**src/rtl/alu_writeback_regfile.sv**
```systemverilog
// Writeback stage and register file for the ALU: commits results through a valid/ready
// handshake, holds the status flags, and forwards same-edge writes to both read ports.
module alu_writeback_regfile #(
  parameter int          NUM_REGS = 32,
  parameter int          DATA_W   = 8,
  parameter int          FLAG_W   = 4,
  parameter logic [3:0]  MUL_SEL  = 4'd3,
  parameter logic [3:0]  NOP_SEL  = 4'd0,
  parameter int          CNT_W    = 16
) (
  input  logic              clk,
  input  logic              reset,
  input  logic              in_valid,
  output logic              in_ready,
  input  logic [3:0]        func_sel,
  input  logic [4:0]        dest_addr,
  input  logic [DATA_W-1:0] alu_result,
  input  logic [DATA_W-1:0] mul_high,
  input  logic [FLAG_W-1:0] sreg_in,
  input  logic [4:0]        rd_addr_a,
  input  logic [4:0]        rd_addr_b,
  output logic [DATA_W-1:0] rd_data_a,
  output logic [DATA_W-1:0] rd_data_b,
  output logic [FLAG_W-1:0] sreg_out,
  output logic [CNT_W-1:0]  retired
);

  typedef enum logic {IDLE, MUL_HI} state_t;

  state_t              state_reg, state_next;
  logic [DATA_W-1:0]   hold_reg;
  logic [FLAG_W-1:0]   sreg_reg;
  logic [CNT_W-1:0]    retired_reg;
  logic [DATA_W-1:0]   regs [NUM_REGS];

  // Single write port shared by normal commits and the MUL high-byte cycle
  logic                wr_en;
  logic [4:0]          wr_addr;
  logic [DATA_W-1:0]   wr_data;
  logic                commit;
  logic                mul_start;
  logic                dest_in_range;
  logic [NUM_REGS-1:0] wr_sel;

  assign dest_in_range = int'(dest_addr) < NUM_REGS;

  always_comb begin
    state_next = state_reg;
    in_ready   = 1'b0;
    wr_en      = 1'b0;
    wr_addr    = '0;
    wr_data    = '0;
    commit     = 1'b0;
    mul_start  = 1'b0;
    case (state_reg)
      IDLE: begin
        in_ready = 1'b1;
        if (in_valid && func_sel != NOP_SEL) begin
          commit  = 1'b1;
          wr_data = alu_result;
          if (func_sel == MUL_SEL) begin
            wr_en      = 1'b1;
            wr_addr    = 5'd0;
            mul_start  = 1'b1;
            state_next = MUL_HI;
          end else begin
            wr_en   = dest_in_range;
            wr_addr = dest_addr;
          end
        end
      end
      MUL_HI: begin
        wr_en      = 1'b1;
        wr_addr    = 5'd1;
        wr_data    = hold_reg;
        state_next = IDLE;
      end
      default: state_next = IDLE;
    endcase
    // Reset masks everything, including forwarding, which keys off wr_en
    if (reset) begin
      in_ready   = 1'b0;
      wr_en      = 1'b0;
      commit     = 1'b0;
      mul_start  = 1'b0;
      state_next = IDLE;
    end
  end

  always_ff @(posedge clk) begin
    if (reset) begin
      state_reg   <= IDLE;
      hold_reg    <= '0;
      sreg_reg    <= '0;
      retired_reg <= '0;
    end else begin
      state_reg <= state_next;
      if (mul_start) hold_reg <= mul_high;
      if (commit) begin
        sreg_reg    <= sreg_in;
        retired_reg <= retired_reg + CNT_W'(1);
      end
    end
  end

  genvar gi;
  generate
    for (gi = 0; gi < NUM_REGS; gi++) begin : g_wr_sel
      assign wr_sel[gi] = wr_en && (wr_addr == 5'(gi));
    end
  endgenerate

  always_ff @(posedge clk) begin
    for (int i = 0; i < NUM_REGS; i++) begin
      if (reset)          regs[i] <= '0;
      else if (wr_sel[i]) regs[i] <= wr_data;
    end
  end

  logic [4:0]        rd_addr [2];
  logic [DATA_W-1:0] rd_data [2];

  assign rd_addr[0] = rd_addr_a;
  assign rd_addr[1] = rd_addr_b;

  generate
    for (gi = 0; gi < 2; gi++) begin : g_rd_port
      always_comb begin
        rd_data[gi] = '0;
        if (wr_en && wr_addr == rd_addr[gi])
          rd_data[gi] = wr_data;
        else if (int'(rd_addr[gi]) < NUM_REGS)
          rd_data[gi] = regs[rd_addr[gi]];
      end
    end
  endgenerate

  assign rd_data_a = rd_data[0];
  assign rd_data_b = rd_data[1];
  assign sreg_out  = sreg_reg;
  assign retired   = retired_reg;

endmodule

```
**config.mk**
```make
export PLATFORM = ihp-sg13g2
export DESIGN_NAME = alu_writeback_regfile
export DESIGN_NICKNAME = d
export VERILOG_FILES = /design/src/rtl/alu_writeback_regfile.sv
export SDC_FILE = /design/constraint.sdc
export NUM_CORES = 1
export LEC_CHECK = 0
export BUFFER_PORTS_ARGS = -buffer_cell sg13g2_buf_2
export CORE_AREA = 18 18 301 304
export DETAILED_ROUTE_END_ITERATION = 12
export DIE_AREA = 0 0 319 322
export GPL_ROUTABILITY_DRIVEN = 0
export SLEW_MARGIN = 20
export SYNTH_ARGS = -nofsm -noshare
export SYNTH_HDL_FRONTEND = slang
export SYNTH_SLANG_ARGS = --single-unit
```
**constraint.sdc**
```tcl
create_clock -name clk -period 4.67 [get_ports clk]
set_clock_uncertainty 0.1 [all_clocks]
set_input_delay 0.467 -clock clk [delete_from_list [all_inputs] [get_ports clk]]
set_output_delay 0.467 -clock clk [all_outputs]
set_load 0.005 [all_outputs]
```
==> flow_metrics.py <==
metrics = {
    "power": {
        "p_leak_nw": 2960,
        "fin_total_pwr_mw": 6.06,
        "p_per_area_nw_per_um2": 168,
        "irDropWorstVdd_v": 0.00228,
    },
    "synth": {
        "syn_inst": 1467,
        "synth-compound-area-share_pct": 1.69,
        "synth_area_leaders": "dfrbpq_1 (44%), mux2_1 (18%), mux4_1 (17%), nor2b_1 (7.5%), buf_2 (2.3%)",
        "synthTopCellsByCount": "mux2_1 (321), dfrbpq_1 (285), nor2b_1 (261)",
        "synth_comb_area_leader": "multiplexers",
        "synth-simple-area-share_pct": 12.7,
        "yosysMostFrequentCell": "mux2_1",
        "seq_area_frac_synth_pct": 44.1,
        "avgSynthCellArea_um2": 21.6,
        "synth_xor_area_share_pct": 1.06,
        "yosysWarnings": 1,
        "synth_cell_types": 37,
        "synth_area_um2": 31600,
        "synth_largest_area_cell": "dfrbpq_1",
        "synth_top_area_share_pct": 44.1,
        "muxShareOfSynthArea_pct": 35.0,
        "ys_seq_elements": 285,
        "synth-main-ff-cell": "dfrbpq_1",
    },
    "layout": {
        "largest_register_ffs": 256,
        "multi_input_area_um2": 16000,
        "n_antenna_cell": 0,
        "nFillCells": 4541,
        "area_growth_pct": 14.2,
        "fin_util_pct": 45.1,
        "seq_area_um2": 14000,
        "drive_gt1_share_pct": 7.57,
        "finalNetCount": 1889,
    },
    "sta": {
        "relSlewSlack_pct": 61.2,
        "fmax_mhz": 333,
        "maxSlewViolCount": 0,
        "final_hold_viol_count": 0,
        "finalSetupViolCount": 0,
        "grt_setup_unrepaired": "false",
        "finalSetupTns_ns": 0,
        "layout_min_cycle_time_ns": 3.00,
        "period_share_pct": 64.3,
        "worst_slew_pin_slew_ns": 0.973,
        "timing.final.ws_setup_ns": 1.67,
        "drv_fanout": 0,
    },
    "worst_setup_path": {
        "cp-end-kind": "output port",
        "required_ns": 4.10,
        "critPathSlowestCell": "buf_1",
        "reg2reg_depth": 6,
        "critPathMaxStageDelay_ns": 0.39,
        "crit_arrival_ns": 2.44,
        "crit_fanout": 8,
        "critPathKind": "input port to output port",
        "cp-start-kind": "input port",
        "worstPathCellList": "buf_2 -> buf_1 -> buf_1 -> mux4_1 -> mux4_1 -> mux2_1 -> mux2_1 -> buf_2",
    },
    "detailed_routing": {
        "routedWlPerCell_um": 36.9,
        "dr.pass1.iters": 5,
        "detail-route-antenna-nets": 0,
        "viasPerCell": 6.38,
        "drt_iter0_markers": 592,
        "drc": 0,
        "num_vias": 11812,
        "finalWirelength_mm": 68.2,
    },
    "floorplan": {
        "initial_core_util_pct": 39.5,
        "die_h_um": 322,
        "dieArea_um2": 103000,
        "fp-row-count": 75,
        "n_tap_cell": 0,
        "core-area_um2": 80200,
        "io_pins": 79,
        "chipWidth_um": 319,
    },
    "cts": {
        "cts.repair.resized": 0,
        "cts_sinks": 285,
        "cts_setup_buffers": 0,
        "cts_root_buf": "buf_16",
        "cts_buffers": 45,
        "ctsHtreeMaxLevel": 3,
        "clockBufferDepth": 3,
        "cts_tree": "built",
        "cts_hold_buf": 0,
        "clkLatencyLatePin_ns": 0.27,
        "clk_pin_slew_worst_paths_ns": 0.02,
    },
    "status": {
        "status": "finished, final reports clean",
    },
    "placed_design": {
        "dp_hpwl_mm": 51.9,
        "io_buffer_count": 78,
        "place_ws_ns": 1.66,
    },
    "min_path": {
        "min-delay-path-class": "register to register",
        "min_path_cells": 2,
    },
    "global_route": {
        "grt_max_degree": 9,
        "grt-ovfl-total": 0,
        "antenna_found_initial": 0,
        "grt_pass1_vias": 12811,
        "grt_pass1_wl_mm": 101,
        "grtUsageTotal_pct": 8.71,
    },
    "job": {
        "maxCapViolCount": 0,
    },
}
[layout by cell type (no fill, tap or decap), drive strengths merged, types with 4 or more instances in the layout]
| cell | n |
|---|---|
| a21oi | 23 |
| a22oi | 5 |
| and2 | 10 |
| buf | 275 |
| dfrbpq | 285 |
| inv | 18 |
| mux2 | 321 |
| mux4 | 138 |
| nand2 | 45 |
| nand2b | 15 |
| nand3 | 12 |
| nand4 | 4 |
| nor2 | 61 |
| nor2b | 262 |
| nor3 | 12 |
| nor4 | 7 |
| o21ai | 19 |
| or2 | 11 |
| or3 | 4 |
| tiehi | 285 |
| xnor2 | 15 |
| xor2 | 8 |
[report_power, final]
group / internal [mW] / switching (mW)
sequential: 3.33 / 0.00764
combinational: 0.200 / 0.200
clock: 1.54 / 0.780
[layout make-up]
| type | count | area share (%) |
|---|---|---|
| Clock buffer | 50 | 6.22 |
| Inverter | 18 | 0.271 |
| Multi-Input combinational cell | 987 | 44.2 |
| Sequential cell | 285 | 38.6 |
| Tie cell | 285 | 5.73 |
| Timing Repair Buffer | 225 | 4.93 |
[cell families after synthesis]
family / count (synthesis)
muxes: 459
other: 1
and+or+nand+nor: 452
buffers and inverters: 194
AOI/OAI and AO/OA: 53
xor gates and xnor gates: 23
DFF: 285
[critical path: cells and delay by family]
kind                   cells  cell delay (ns)
buffers and inverters      4             1.08
muxes                      4             0.88
[per-layer routing]
| metal | up-vias | GRT usage, % | wire [um] |
|---|---|---|---|
| Metal3 | 169 | 14.9 | 32600 |
| Metal1 | 6010 | - | - |
| Metal4 | 7 | 0.101 | 1240 |
| Metal5 | - | 0.0597 | 139 |
| Metal2 | 5626 | 20.4 | 34300 |
[through the flow]
stage / cells / hold WS, ns / cell area, um2
6_report: 1850 / 0.202 / 36100
5_1_grt: 1850 / 0.215 / 36100
4_1_cts: 1850 / 0.206 / 36100
3_5_place_dp: 1800 / 0.198 / 33900
3_3_place_gp: 1800 / 0.189 / 33900
2_1_floorplan: 1751 / 0.183 / 33700
[final timing paths]
| check | startpoint | to | slack, ns |
|---|---|---|---|
| worst min-delay path | hold_reg[2] | hold_reg[2] | 0.20 |
| worst max-delay path | rd_addr_a[2] | rd_data_a[5] | 1.67 |
| worst min register to register | hold_reg[2] | hold_reg[2] | 0.20 |
| worst max register to register | state_reg | regs[28][2] | 2.30 |
Note: power is estimated with default switching activity, not from simulation.
